## src/rtl/gpio_debounce_16_if.sv

```systemverilog
// Pin-conditioning bundle between raw board pins, the GPIO peripheral
// and the interrupt controller.
interface gpio_debounce_16_if #(
  parameter int WIDTH = 16
);
  logic [WIDTH-1:0] pin_i;
  logic [WIDTH-1:0] rise_en;
  logic [WIDTH-1:0] fall_en;
  logic [WIDTH-1:0] edge_clr;
  logic [WIDTH-1:0] gpio_in;
  logic [WIDTH-1:0] rise_o;
  logic [WIDTH-1:0] fall_o;
  logic [WIDTH-1:0] edge_pend;
  logic             intr;

  modport master (
    output pin_i,
    output rise_en,
    output fall_en,
    output edge_clr,
    input  gpio_in,
    input  rise_o,
    input  fall_o,
    input  edge_pend,
    input  intr
  );

  modport slave (
    input  pin_i,
    input  rise_en,
    input  fall_en,
    input  edge_clr,
    output gpio_in,
    output rise_o,
    output fall_o,
    output edge_pend,
    output intr
  );
endinterface

```

## src/rtl/gpio_debounce_16.sv

```systemverilog
// Synchronise, debounce and edge-detect raw GPIO pins; sticky edge
// flags feed a level interrupt.
module gpio_debounce_16 #(
  parameter int WIDTH      = 16,
  parameter int PRESCALE   = 1000,
  parameter int STABLE_CNT = 4
) (
  input  logic              clk,
  input  logic              reset,
  gpio_debounce_16_if.slave io
);

  localparam int PW = (PRESCALE > 1) ? $clog2(PRESCALE) : 1;
  localparam int CW = $clog2(STABLE_CNT + 1);
  localparam logic [PW-1:0] PMAX = PW'(PRESCALE - 1);
  localparam logic [CW-1:0] CMAX = CW'(STABLE_CNT - 1);

  logic [WIDTH-1:0] s1_q, s2_q;
  logic [PW-1:0]    presc_q, presc_d;
  logic [CW-1:0]    cnt_q [WIDTH];
  logic [CW-1:0]    cnt_d [WIDTH];
  logic [WIDTH-1:0] gpio_q, gpio_d;
  logic [WIDTH-1:0] rise_q, rise_d;
  logic [WIDTH-1:0] fall_q, fall_d;
  logic [WIDTH-1:0] pend_q, pend_d;
  logic             tick;

  always_comb begin
    tick    = (presc_q == PMAX);
    presc_d = tick ? '0 : presc_q + 1'b1;
    gpio_d  = gpio_q;
    rise_d  = '0;
    fall_d  = '0;
    cnt_d   = cnt_q;
    // A differing sample only counts on a tick; a matching one restarts.
    for (int i = 0; i < WIDTH; i++) begin
      if (tick) begin
        if (s2_q[i] == gpio_q[i]) begin
          cnt_d[i] = '0;
        end else if (cnt_q[i] == CMAX) begin
          cnt_d[i]  = '0;
          gpio_d[i] = s2_q[i];
          rise_d[i] = s2_q[i];
          fall_d[i] = ~s2_q[i];
        end else begin
          cnt_d[i] = cnt_q[i] + 1'b1;
        end
      end
    end
    // Set wins over a simultaneous clear.
    pend_d = (pend_q & ~io.edge_clr)
           | (rise_q & io.rise_en)
           | (fall_q & io.fall_en);
  end

  always_ff @(posedge clk or negedge reset) begin
    if (!reset) begin
      s1_q    <= '0;
      s2_q    <= '0;
      presc_q <= '0;
      gpio_q  <= '0;
      rise_q  <= '0;
      fall_q  <= '0;
      pend_q  <= '0;
      for (int i = 0; i < WIDTH; i++) begin
        cnt_q[i] <= '0;
      end
    end else begin
      s1_q    <= io.pin_i;
      s2_q    <= s1_q;
      presc_q <= presc_d;
      gpio_q  <= gpio_d;
      rise_q  <= rise_d;
      fall_q  <= fall_d;
      pend_q  <= pend_d;
      cnt_q   <= cnt_d;
    end
  end

  assign io.gpio_in   = gpio_q;
  assign io.rise_o    = rise_q;
  assign io.fall_o    = fall_q;
  assign io.edge_pend = pend_q;
  assign io.intr      = |pend_q;

endmodule
```

## src/flat_wrapper.sv

```systemverilog
// flat-port wrapper written by rule: the top's interface ports become plain ports
module gpio_debounce_16_flat 
#(
  parameter int WIDTH      = 16,
  parameter int PRESCALE   = 1000,
  parameter int STABLE_CNT = 4
)
  (clk, reset, io_pin_i, io_rise_en, io_fall_en, io_edge_clr, io_gpio_in, io_rise_o, io_fall_o, io_edge_pend, io_intr);
  gpio_debounce_16_if #(.WIDTH(WIDTH)) io_i ();
  input  logic clk;
  input  logic reset;
  input wire logic [$bits(io_i.pin_i)-1:0] io_pin_i;
  input wire logic [$bits(io_i.rise_en)-1:0] io_rise_en;
  input wire logic [$bits(io_i.fall_en)-1:0] io_fall_en;
  input wire logic [$bits(io_i.edge_clr)-1:0] io_edge_clr;
  output wire logic [$bits(io_i.gpio_in)-1:0] io_gpio_in;
  output wire logic [$bits(io_i.rise_o)-1:0] io_rise_o;
  output wire logic [$bits(io_i.fall_o)-1:0] io_fall_o;
  output wire logic [$bits(io_i.edge_pend)-1:0] io_edge_pend;
  output wire logic [$bits(io_i.intr)-1:0] io_intr;
  assign io_i.pin_i = io_pin_i;
  assign io_i.rise_en = io_rise_en;
  assign io_i.fall_en = io_fall_en;
  assign io_i.edge_clr = io_edge_clr;
  assign io_gpio_in = io_i.gpio_in;
  assign io_rise_o = io_i.rise_o;
  assign io_fall_o = io_i.fall_o;
  assign io_edge_pend = io_i.edge_pend;
  assign io_intr = io_i.intr;
  gpio_debounce_16 #(.WIDTH(WIDTH), .PRESCALE(PRESCALE), .STABLE_CNT(STABLE_CNT)) u_core (.clk(clk), .reset(reset), .io(io_i));
endmodule
```

## config.mk

```make
export PLATFORM = asap7
export DESIGN_NAME = gpio_debounce_16_flat
export DESIGN_NICKNAME = d
export VERILOG_FILES = /design/src/rtl/gpio_debounce_16_if.sv /design/src/rtl/gpio_debounce_16.sv /design/src/flat_wrapper.sv
export SDC_FILE = /design/constraint.sdc
export NUM_CORES = 1
export LEC_CHECK = 0
export ABC_AREA = 1
export BUFFER_PORTS_ARGS = -buffer_cell BUFx3_ASAP7_75t_R
export CAP_MARGIN = 20
export CORE_ASPECT_RATIO = 1.2
export CORE_MARGIN = 1.2
export CORE_UTILIZATION = 51
export CORNER = BC
export DETAILED_ROUTE_END_ITERATION = 10
export PLACE_DENSITY = 0.77
export SYNTH_ARGS = -nofsm -noshare
export SYNTH_HDL_FRONTEND = slang
export SYNTH_SLANG_ARGS = --single-unit
```

## constraint.sdc

```tcl
# times in ps, capacitances in fF
create_clock -name clk -period 180 [get_ports clk]
set_input_delay 18 -clock clk [delete_from_list [all_inputs] [get_ports clk]]
set_output_delay 18 -clock clk [all_outputs]
set_load 2 [all_outputs]
```

# == Yosys cells after proc, flatten, opt, wreduce, memory -nomap -nowiden ==
# Index checks and enable logic that the tools add are counted.
# op_classes
n_addsub,17
n_eq_ne,33
n_mux,129
bitwise,38
n_reduce_logical,17
# ops
op,count
$mux W1,96
$mux W3,32
$add A3 B1 Y3 const B,16
$and A16 B16 Y16,3
$eq A3 B2 Y1 const B,16
$reduce_and A3 Y1,16
$not A1 Y1,32
$or A16 B16 Y16,2
$eq A1 B1 Y1,16
$not A16 Y16,1
$reduce_or A16 Y1,1
$add A10 B1 Y10 const B,1
$eq A10 B10 Y1 const B,1
$mux W10,1
# totals
regBits,154
input_bits,66
out_inout_bits,65
word_cells,272

# == Logic depth before layout (Yosys ltp) ==
# Gate-level depths: netlist (run 1).
# logic_depth
word_depth,4
depth_mapped,7
ltp_nobuf,6

# == Worst setup path after synthesis (run 1) ==
# No wires, ideal clock.
# synth_path
path_kind,register to register
start,register u_core.presc_q[0]
end,"register u_core.gpio_q[15], in the netlist u_core.io.gpio_in[15]"
setup_time_ps,15.3
t_arrival_ps,159.0
required_ps,164.7
setup_slack_ps,5.6
stages_incl_launch_ff,8
path_buffers,1
synth_period_minus_slack_ps,174.4
cell_sequence,DFFASRHQNx1 > NOR2x2 > NAND2x2 > NOR2x2 > NAND2x2 > BUFx6f > NOR3x1 > OAI21x1
# synth_via
elab_chain_len,2
# synth_rtl
item,line_no,source
"start, declared",gpio_debounce_16.sv:19,"logic [PW-1:0] presc_q, presc_d;"
"start signal, assigned",gpio_debounce_16.sv:71,presc_q <= presc_d;
$eq A10 B10 Y1,gpio_debounce_16.sv:29,tick = (presc_q == PMAX);
$reduce_and A3 Y1 (no source line),n/a,
"end signal, assigned",gpio_debounce_16.sv:72,gpio_q <= gpio_d;
"end, declared",gpio_debounce_16.sv:22,"logic [WIDTH-1:0] gpio_q, gpio_d;"
# No other way between the ends.
# A chain may end at the register's enable or synchronous reset.

# == Final worst setup path (run 1) ==
# layout_path
start,"register u_core.pend_q[7], in the netlist u_core.io.edge_pend[7]"
end,output port io_intr
# layout_via
elab_chain_len,1
# layout_rtl
item,line_no,source
"start, declared",gpio_debounce_16.sv:25,"logic [WIDTH-1:0] pend_q, pend_d;"
"start signal, assigned",gpio_debounce_16.sv:75,pend_q <= pend_d;
$reduce_or A16 Y1,gpio_debounce_16.sv:84,assign io.intr = |pend_q;
"end, declared",flat_wrapper.sv:20,output wire logic [$bits(io_i.intr)-1:0] io_intr;
# No other way between the ends.

==> results.yml, run 1 <==
run_status:
  status: "finished with violations"
  violations: "negative setup slack"
drt:
  final_antenna_net_count: 0
  avgRoutedWirePerCell_um: 1.616
  vias: 7362
  first_pass_iters: 4
  wl_m2_um: 685
  wl_m3_mm: 1.122
  viasPerCell: 5.729
  drcViolationCount: 0
  drtIter0Drc: 184
  dr_wl_m4_um: 197
  wl_mm: 2.076
placement:
  portBuffers: 130
  gp_congestion: 0.5316
  hpwl_mm: 1.317
  dp_slack_ps: 4.115
clocking:
  h-tree-depth: 4
  cts_buffer_depth: 2
  cts_inserted_buffers: 17
  cts_tree: "done"
  clkLatencyLatePin_ps: 62
  cts_sinks: 154
  root_buffer: "BUFx4"
  path_clk_slew_ps: 12
worst_setup_path:
  crit_fanout: 2
  crit_start: "u_core.io.edge_pend[7]$_DFF_PN0_"
  startpoint_type: "flip-flop"
  endpoint_kind: "output pin"
  crit_required_ps: 162
  endpoint: "io_intr"
  arrival_ps: 193
  worstRegToRegCells: 7
  cp_cell_sequence: "INVx1 > OR4x1 > OR4x1 > BUFx3"
  cpMaxStageDelayCell: "DFFASRHQNx1"
  max_stage_delay_ps: 44
  rr_endpoint: "u_core.cnt_q[3]$_DFFE_PN0P_"
  critPathMostFrequentCell: "OR4x1"
  r2r-start: "u_core.presc_q[0]$_DFF_PN0_"
  path_class: "flip-flop to output pin"
  r2r_slack_ps: -8
finish:
  num-nets-final: 1227
  final_common_cell: "BUFx2"
  layout-drive-gt1-share: 0.4297
  antenna_cells: 0
  final_cell_mix: "194 x BUFx2, 168 x BUFx3, 154 x DFFASRHQNx1, 154 x TIEHIx1, 134 x INVx1"
  fill_cells: 839
  area_growth_pct: 47.39
power:
  p_sw_uw: 614.5
  ir_worst_vdd_uv: 6863
  p_sw_frac: 0.2759
  p_leak_nw: 79.93
  power_frac_seq: 0.356
  clock_power_share: 0.549
  p_per_area_nw_per_um2: 15130
  p_int_mw: 1.613
  combPwrFrac: 0.094
  design_power_total_mw: 2.227
sta:
  final_hold_viol_count: 0
  worstMarginPinSlew_ps: 79.90
  finClkSkew_ps: 4.164
  min_period_ps: 210.5
  finalSetupViolCount: 50
  max_freq_mhz: 4751
  slew_violations: 0
  postLayoutSetupSlackWorst_ps: -30.50
  rsz0062_at_grt: "true"
  timing.slew.headroom: 0.7503
  period_share: 1.169
yosys:
  synth.distinct_cells: 26
  synth_area_um2: 99.86
  synth_comb_area_leader: "simple AND/OR/NAND/NOR gates"
  syn_avg_cell_area_um2: 0.1621
  synth_seq_area_share: 0.5846
  synth-compound-area-share: 0.08235
  synthAdderAreaFrac: 0
  ys_ff_latch: 154
  synth-simple-area-share: 0.2278
  synthCells: 616
  yosysWarnings: 1
  synth-xor-area-share: 0.03052
grt:
  grt_max_degree: 45
  overflow: 0
  grt_pass1_vias: 7031
  grt_pass1_wl_mm: 3.242
  track_usage: 0.09210
floorplanning:
  die_w_um: 15.17
  start_util: 0.5204
  core_area_um2: 191.9
  ioPinCount: 131
  die_area_um2: 269.0
  std_cell_rows: 56
  die_h_um: 17.73
job:
  cap_violations: 0
worst_hold_path:
  holdPathStages: 5
  hold_class: "input port to flip-flop"
## cell families after synthesis
family | after synthesis
xor+xnor | 19
simple gates | 224
flops | 154
compound gates | 71
other cells | 1
buf+inv | 147
## worst min-delay path by stage
stage / slack, ps / endpoint / start
after CTS: 0.1 / u_core.s1_q[15]$_DFF_PN0_ / io_pin_i[15]
after detailed placement: 18 / u_core.s1_q[4]$_DFF_PN0_ / io_pin_i[4]
final: 3 / u_core.s1_q[11]$_DFF_PN0_ / io_pin_i[11]
after global routing: 0.8 / u_core.s1_q[11]$_DFF_PN0_ / io_pin_i[11]
after global placement: 18 / u_core.s1_q[4]$_DFF_PN0_ / io_pin_i[4]
after floorplan: 1 / u_core.cnt_q[0]$_DFFE_PN0P_ / reset
## metrics by stage
stage	std cells	util	instance area [µm²]	hold WS [ps]	setup TNS [ps]
2_1_floorplan	769	-	106.6	1.097	0
5_1_grt	1285	0.7671	147.2	0.7963	-485.3
6_report	1285	0.7671	147.2	2.730	-171.4
4_1_cts	1254	0.7413	142.2	0.1044	-30.49
3_3_place_gp	1029	0.6401	122.8	18.20	0
3_5_place_dp	1029	0.6401	122.8	18.23	0
## per-layer routing
metal,track usage,vias to the layer above,part of all wire
M6,0,0,0
M3,0.2001,431,0.54
M5,0.02820,0,0.034
M1,-,2836,-
M7,0,-,0
M4,0.02730,85,0.095
M2,0.1941,4010,0.33
## what timing repair did
action,4_1_cts,5_1_grt
hold endpoints to repair,186,4
cloned,0,8
setup buffers,4,19
endpoints found under the setup margin,1,51
pin swaps,2,24
hold buffers,190,4
resized for setup,0,34
## registers in the layout (all words and copies together) (netlist names)
signal,cells
u_core.cnt_q,48
u_core.io.edge_pend,16
u_core.io.fall_o,16
u_core.io.gpio_in,16
u_core.io.rise_o,16
u_core.s1_q,16
u_core.s2_q,16
u_core.presc_q,10
## final cells by class
cell class	count	area (µm²)	share of cell area
timing repair buffer	384	32.82	0.2230
sequential	154	58.38	0.3966
clock inverter	8	0.6853	0.004656
multi-input combinational	314	34.77	0.2363
inverter	136	5.992	0.04071
tie	154	6.736	0.04577
tap	112	3.266	0.02219
clock buffer	23	4.534	0.03081
## synthesized netlist by cell type
cell type    number  area [µm²]
INVx3             1     0.07290
BUFx3             2      0.1750
BUFx12f           2      0.5249
TIEHIx1           1     0.04374
INVx1           134       5.861
OA21x2           28       2.858
NAND3x1           7       1.123
AND2x2            1     0.08748
OR4x1             5      0.5103
AND4x1           27       2.756
BUFx2             4      0.2916
INVx2             1     0.05832
AND3x1           15       1.312
NOR2x2           29       4.228
NOR2x1           95       8.311
OAI21x1           6      0.6998
NAND2x2           2      0.2916
NOR3x1            5      0.8019
AO21x1            4      0.3499
NAND2x1          38       3.324
DFFASRHQNx1     154       58.38
XOR2x2            3      0.4811
XNOR2x2          16       2.566
AO221x1          16       2.333
AOI21x1          17       1.983
BUFx6f            3      0.4374
## power by group through the flow
stage,Combinational [mW],Sequential [mW],Clock (mW)
floorplan,0.0607,0.810,0
global placement,0.135,0.811,0
detailed placement,0.135,0.812,0
CTS,0.203,0.794,1.23
global route,0.222,0.794,1.28
finish,0.210,0.794,1.22
## worst max-delay path: cells and delay by family, from the launching register on
family,cells,cell delay (ps)
flops,1,44
buf+inv,2,27
simple gates,2,58
Note: power is estimated with default switching activity, not from simulation.
==> inputs of run 2 (changes only) <==
--- a/config.mk
+++ b/config.mk
@@ -14,6 +14,7 @@
 export CORNER = BC
 export DETAILED_ROUTE_END_ITERATION = 10
 export PLACE_DENSITY = 0.77
+export RECOVER_POWER = 25
 export SYNTH_ARGS = -nofsm -noshare
 export SYNTH_HDL_FRONTEND = slang
 export SYNTH_SLANG_ARGS = --single-unit
==> run 2 against run 1 <==
  * The run still ends with negative setup slack unresolved
  * Maximum frequency is essentially flat
  * Critical path type unchanged
  * Clock power is essentially flat
  * Design area is essentially flat
  * Sequential share of layout area is essentially flat
  * Core utilization shrank 0.068 points
  * Highest routed layer unchanged
  * Critical path depth is the same
  * Clock skew is essentially flat
==> results.yml, run 2 (synthesized netlist as in run 1, its figures left out) <==
run_status:
  status: "finished with violations"
  violations: "negative setup slack"
floorplanning:
  std_cell_rows: 56
  die_area_um2: 269.0
  die_w_um: 15.17
  start_util: 0.5204
  core_area_um2: 191.9
  die_h_um: 17.73
  ioPinCount: 131
worst_hold_path:
  hold_class: "input port to flip-flop"
  hp-start: "io_pin_i[11]"
  hold-path-endpoint: "u_core.s1_q[11]$_DFF_PN0_"
  holdPathStages: 5
sta:
  worstMarginPinSlew_ps: 103.1
  postLayoutSetupSlackWorst_ps: -30.34
  period_share: 1.169
  final_hold_viol_count: 0
  finalSetupViolCount: 50
  min_period_ps: 210.3
  tns_ps: -172.8
  rsz0062_at_grt: "true"
  max_freq_mhz: 4754
  hold-worst-slack_ps: 2.834
  timing.slew.headroom: 0.6778
  finClkSkew_ps: 4.161
  slew_violations: 0
finish:
  area_growth_pct: 47.26
  final_cell_mix: "199 x BUFx2, 164 x BUFx3, 154 x DFFASRHQNx1, 154 x TIEHIx1, 134 x INVx1"
  antenna_cells: 0
  num-nets-final: 1227
  layout-drive-gt1-share: 0.4297
  final_util: 0.7664
  regMostFlops: "u_core.cnt_q"
  largest_reg_flops: 48
  final_common_cell: "BUFx2"
worst_setup_path:
  cpMaxStageDelayCell: "DFFASRHQNx1"
  r2r-start: "u_core.presc_q[1]$_DFF_PN0_"
  r2r_slack_ps: -8
  path_delay_family: "simple AND/OR/NAND/NOR gates"
  path_class: "flip-flop to output pin"
  endpoint_kind: "output pin"
  critPathMostFrequentCell: "OR4x1"
  path_buf_inv: 2
  rr_endpoint: "u_core.cnt_q[3]$_DFFE_PN0P_"
  crit_fanout: 2
  startpoint_type: "flip-flop"
  worstRegToRegCells: 7
  max_stage_delay_ps: 44
  cp_cell_sequence: "INVx1 > OR4x1 > OR4x1 > BUFx3"
  arrival_ps: 192
  crit_required_ps: 162
grt:
  grt_pass1_wl_mm: 3.242
  track_usage: 0.09210
  overflow: 0
  grt_max_degree: 45
  grt_pass1_vias: 7031
drt:
  final_antenna_net_count: 0
  drcViolationCount: 0
  vias: 7355
  drtIter0Drc: 187
  first_pass_iters: 4
  wl_mm: 2.078
  avgRoutedWirePerCell_um: 1.617
  viasPerCell: 5.724
power:
  ir_worst_vdd_uv: 6862
  design_power_total_mw: 2.227
  p_leak_nw: 79.76
  p_per_area_nw_per_um2: 15140
placement:
  portBuffers: 130
  dp_slack_ps: 4.115
  gp_congestion: 0.5316
  hpwl_mm: 1.317
clocking:
  path_clk_slew_ps: 12
  cts_sinks: 154
  root_buffer: "BUFx4"
  cts_tree: "done"
  cts_buffer_depth: 2
  clkLatencyLatePin_ps: 62
  h-tree-depth: 4
  cts_inserted_buffers: 17
job:
  cap_violations: 0
-- run 2: cell count changes in the layout (fill, tap and decap cells not counted) --
cell,previous run,this run
BUFx2,194,199
BUFx3,168,164
BUFx6f,10,9
-- run 2: routing by layer --
layer	global-route usage	wire, µm
M2	0.1941	685
M3	0.2001	1130
M4	0.02730	193
M5	0.02820	69
M6	0	0
M7	0	0
-- run 2: cell type report --
type | instances | area, µm²
timing repair buffer | 384 | 32.69
sequential | 154 | 58.38
tap | 112 | 3.266
inverter | 136 | 5.992
fill | 839 | 44.82
clock buffer | 23 | 4.534
tie | 154 | 6.736
multi-input combinational | 314 | 34.77
clock inverter | 8 | 0.6853
-- run 2: stage by stage --
step | area [µm²] | instances
detailed placement | 122.8 | 1029
global placement | 122.8 | 1029
finish | 147.1 | 1285
global route | 147.1 | 1285
CTS | 142.2 | 1254
floorplan | 106.6 | 769
-- run 2: how the worst max path moves through the flow --
| stage | from | end | slack, ps | depth (start not counted) |
|---|---|---|---|---|
| after floorplan | u_core.presc_q[0]$_DFF_PN0_ | u_core.io.gpio_in[15]$_DFFE_PN0P_ | 6 | 7 |
| after detailed placement | u_core.presc_q[4]$_DFF_PN0_ | u_core.cnt_q[6]$_DFFE_PN0P_ | 4 | 7 |
| after global placement | u_core.presc_q[4]$_DFF_PN0_ | u_core.cnt_q[9]$_DFFE_PN0P_ | 6 | 7 |
| after global routing | u_core.io.edge_pend[7]$_DFF_PN0_ | io_intr | -37 | 4 |
| after CTS | u_core.io.edge_pend[7]$_DFF_PN0_ | io_intr | -30 | 4 |
| final | u_core.io.edge_pend[7]$_DFF_PN0_ | io_intr | -30 | 4 |
-- run 2: power by group --
part | switching [mW] | leakage [nW] | total, mW | internal (mW)
combinational | 0.104 | 59.0 | 0.209 | 0.105
sequential | 0.0107 | 16.0 | 0.794 | 0.783
clock | 0.501 | 4.78 | 1.22 | 0.724
-- run 2: worst min-delay path, cell delays in order --
cell and delay (ps):
BUFx2 10, BUFx2 12, BUFx2 12, BUFx3 11, BUFx2 12
-- run 2: repair_timing --
| action | 4_1_cts | 5_1_grt |
|---|---|---|
| setup buffers | 4 | 19 |
| pin swaps | 2 | 24 |
| cloned | 0 | 8 |
| gates resized for setup | 0 | 34 |
| endpoints found under the hold margin | 186 | 4 |
| hold buffers | 190 | 4 |
| endpoints found under the setup margin | 1 | 51 |
==> inputs of run 3 (changes only) <==
--- a/config.mk
+++ b/config.mk
@@ -15,6 +15,7 @@
 export DETAILED_ROUTE_END_ITERATION = 10
 export PLACE_DENSITY = 0.77
 export RECOVER_POWER = 25
+export SETUP_SLACK_MARGIN = 15.0
 export SYNTH_ARGS = -nofsm -noshare
 export SYNTH_HDL_FRONTEND = slang
 export SYNTH_SLANG_ARGS = --single-unit
==> constraint.sdc (replaced) <==
# times in ps, capacitances in fF
create_clock -name clk -period 190 [get_ports clk]
set_input_delay 19 -clock clk [delete_from_list [all_inputs] [get_ports clk]]
set_output_delay 19 -clock clk [all_outputs]
set_load 2 [all_outputs]
==> run 3 against run 2 <==
  * The flow still finishes with violations (negative setup slack)
  * Core utilization fell by 0.099 points
  * Critical path depth stayed put
  * Design area is 0.13% lower
  * Sequential power fell by 5.2%
  * Register-to-register slack improved by 5 ps
  * Combinational power is 9% lower
  * Worst hold slack lost 0.86 ps
  * Non-clock buffer count is 33 lower
  * Sequential cell count stayed put
  * Total power decreased by 4.4%
  * Wire length grew 0.53%
  * Critical endpoint unchanged
==> results.yml, run 3 (synthesized netlist as in run 1, its figures left out) <==
placement:
  portBuffers: 130
  gp_congestion: 0.5344
  hpwl_mm: 1.298
  placed_area_um2: 121.5
sta:
  worstMarginPinSlew_ps: 124.4
  finalSetupViolCount: 5
  tns_ps: -22.82
  finClkSkew_ps: 3.485
  hold-worst-slack_ps: 1.975
  timing.slew.headroom: 0.6113
  postLayoutSetupSlackWorst_ps: -18.79
  min_period_ps: 208.8
  max_freq_mhz: 4790
  rsz0062_at_grt: "true"
  slew_violations: 0
  period_share: 1.099
  final_hold_viol_count: 0
clocking:
  cts_buffer_depth: 2
  clkLatencyLatePin_ps: 61
  cts_inserted_buffers: 17
  h-tree-depth: 4
  root_buffer: "BUFx4"
  path_clk_slew_ps: 11
  cts_sinks: 154
  cts_tree: "done"
finish:
  final_cell_mix: "185 x BUFx2, 154 x DFFASRHQNx1, 154 x TIEHIx1"
  largest_reg_flops: 48
  post-route-cell-area_um2: 146.9
  regMostFlops: "u_core.cnt_q"
  final_common_cell: "BUFx2"
  num-nets-final: 1196
  area_growth_pct: 47.07
  antenna_cells: 0
  layout-drive-gt1-share: 0.4408
worst_hold_path:
  hold-path-endpoint: "u_core.io.edge_pend[13]$_DFF_PN0_"
  hold_class: "input port to flip-flop"
  holdPathStages: 5
  hp-start: "io_edge_clr[13]"
drt:
  final_antenna_net_count: 0
  avgRoutedWirePerCell_um: 1.667
  vias: 7250
  viasPerCell: 5.786
  drtIter0Drc: 173
  drcViolationCount: 0
  wl_mm: 2.089
  first_pass_iters: 4
power:
  p_per_area_nw_per_um2: 14500
  p_leak_nw: 77.99
  ir_worst_vdd_uv: 9272
grt:
  track_usage: 0.09626
  grt_pass1_vias: 7046
  overflow: 0
  grt_pass1_wl_mm: 3.370
  grt_max_degree: 38
job:
  cap_violations: 0
worst_setup_path:
  crit_required_ps: 171
  r2r_slack_ps: -3
  startpoint_type: "flip-flop"
  rr_endpoint: "u_core.cnt_q[45]$_DFFE_PN0P_"
  endpoint_kind: "output pin"
  crit_fanout: 2
  worstRegToRegCells: 7
  arrival_ps: 190
  r2r-start: "u_core.presc_q[4]$_DFF_PN0_"
  path_class: "flip-flop to output pin"
run_status:
  violations: "negative setup slack"
  status: "finished with violations"
floorplanning:
  die_h_um: 17.73
  start_util: 0.5204
  die_w_um: 15.17
  core_area_um2: 191.9
  std_cell_rows: 56
  die_area_um2: 269.0
  ioPinCount: 131
## run 3: cell count changes in the layout (fill, tap and decap cells not counted), sizes merged
cell / delta
NOR2: +1
INV: -4
BUF: -30
NAND2: +1
## run 3: how the worst max path moves through the flow
stage,cells after the start,end,slack [ps],startpoint
after floorplan,7,u_core.io.gpio_in[15]$_DFFE_PN0P_,16,u_core.presc_q[0]$_DFF_PN0_
after global routing,4,io_intr,-27,u_core.io.edge_pend[7]$_DFF_PN0_
after global placement,7,u_core.io.gpio_in[7]$_DFFE_PN0P_,8,u_core.presc_q[0]$_DFF_PN0_
after CTS,4,io_intr,-21,u_core.io.edge_pend[7]$_DFF_PN0_
final,4,io_intr,-19,u_core.io.edge_pend[7]$_DFF_PN0_
after detailed placement,7,u_core.io.gpio_in[7]$_DFFE_PN0P_,5,u_core.presc_q[0]$_DFF_PN0_
## run 3: layout make-up
class                           count  area (µm²)
Clock buffer                       26       4.972
Sequential cell                   154       58.38
Tap cell                          112       3.266
Timing Repair Buffer              351       29.61
Clock inverter                      4      0.3208
Inverter                          136       6.007
Fill cell                         836       45.01
Multi-Input combinational cell    316       37.57
Tie cell                          154       6.736
## run 3: what timing repair did
item                                    CTS  global route
endpoints found under the setup margin   68           100
gates resized for setup                  66            15
setup buffers                            13            10
cloned                                   10             0
pin swaps                                31            20
hold endpoints to repair                 67             0
hold buffers                            174             0
## run 3: critical path, stage by stage (launching register included)
cell	delay, ps
DFFASRHQNx1	44
INVx1	11
OR4x1	32
OR4x1	25
BUFx3	15
## run 3: stage by stage
stage,setup WS [ps],power [mW],cells,util
final,-18.79,2.129,1253,0.7654
after global routing,-27.25,2.183,1253,0.7654
after CTS,-21.41,2.134,1243,0.7543
after detailed placement,5.003,0.8955,1016,0.6330
after global placement,7.598,0.8943,1016,0.6330
after floorplan,15.60,0.8253,769,-
## run 3: report_power, final
part | internal [mW] | switching (mW)
registers | 0.742 | 0.0107
clock network | 0.731 | 0.454
logic | 0.0924 | 0.0978
total | 1.57 | 0.563
## run 3: layer usage
| layer | global-route usage | up-vias | wire [µm] |
|---|---|---|---|
| M7 | 0 | - | 0 |
| M3 | 0.2075 | 412 | 1119 |
| M4 | 0.02479 | 83 | 176 |
| M1 | - | 2771 | - |
| M6 | 0 | 0 | 0 |
| M5 | 0.02925 | 0 | 79 |
| M2 | 0.2087 | 3984 | 712 |
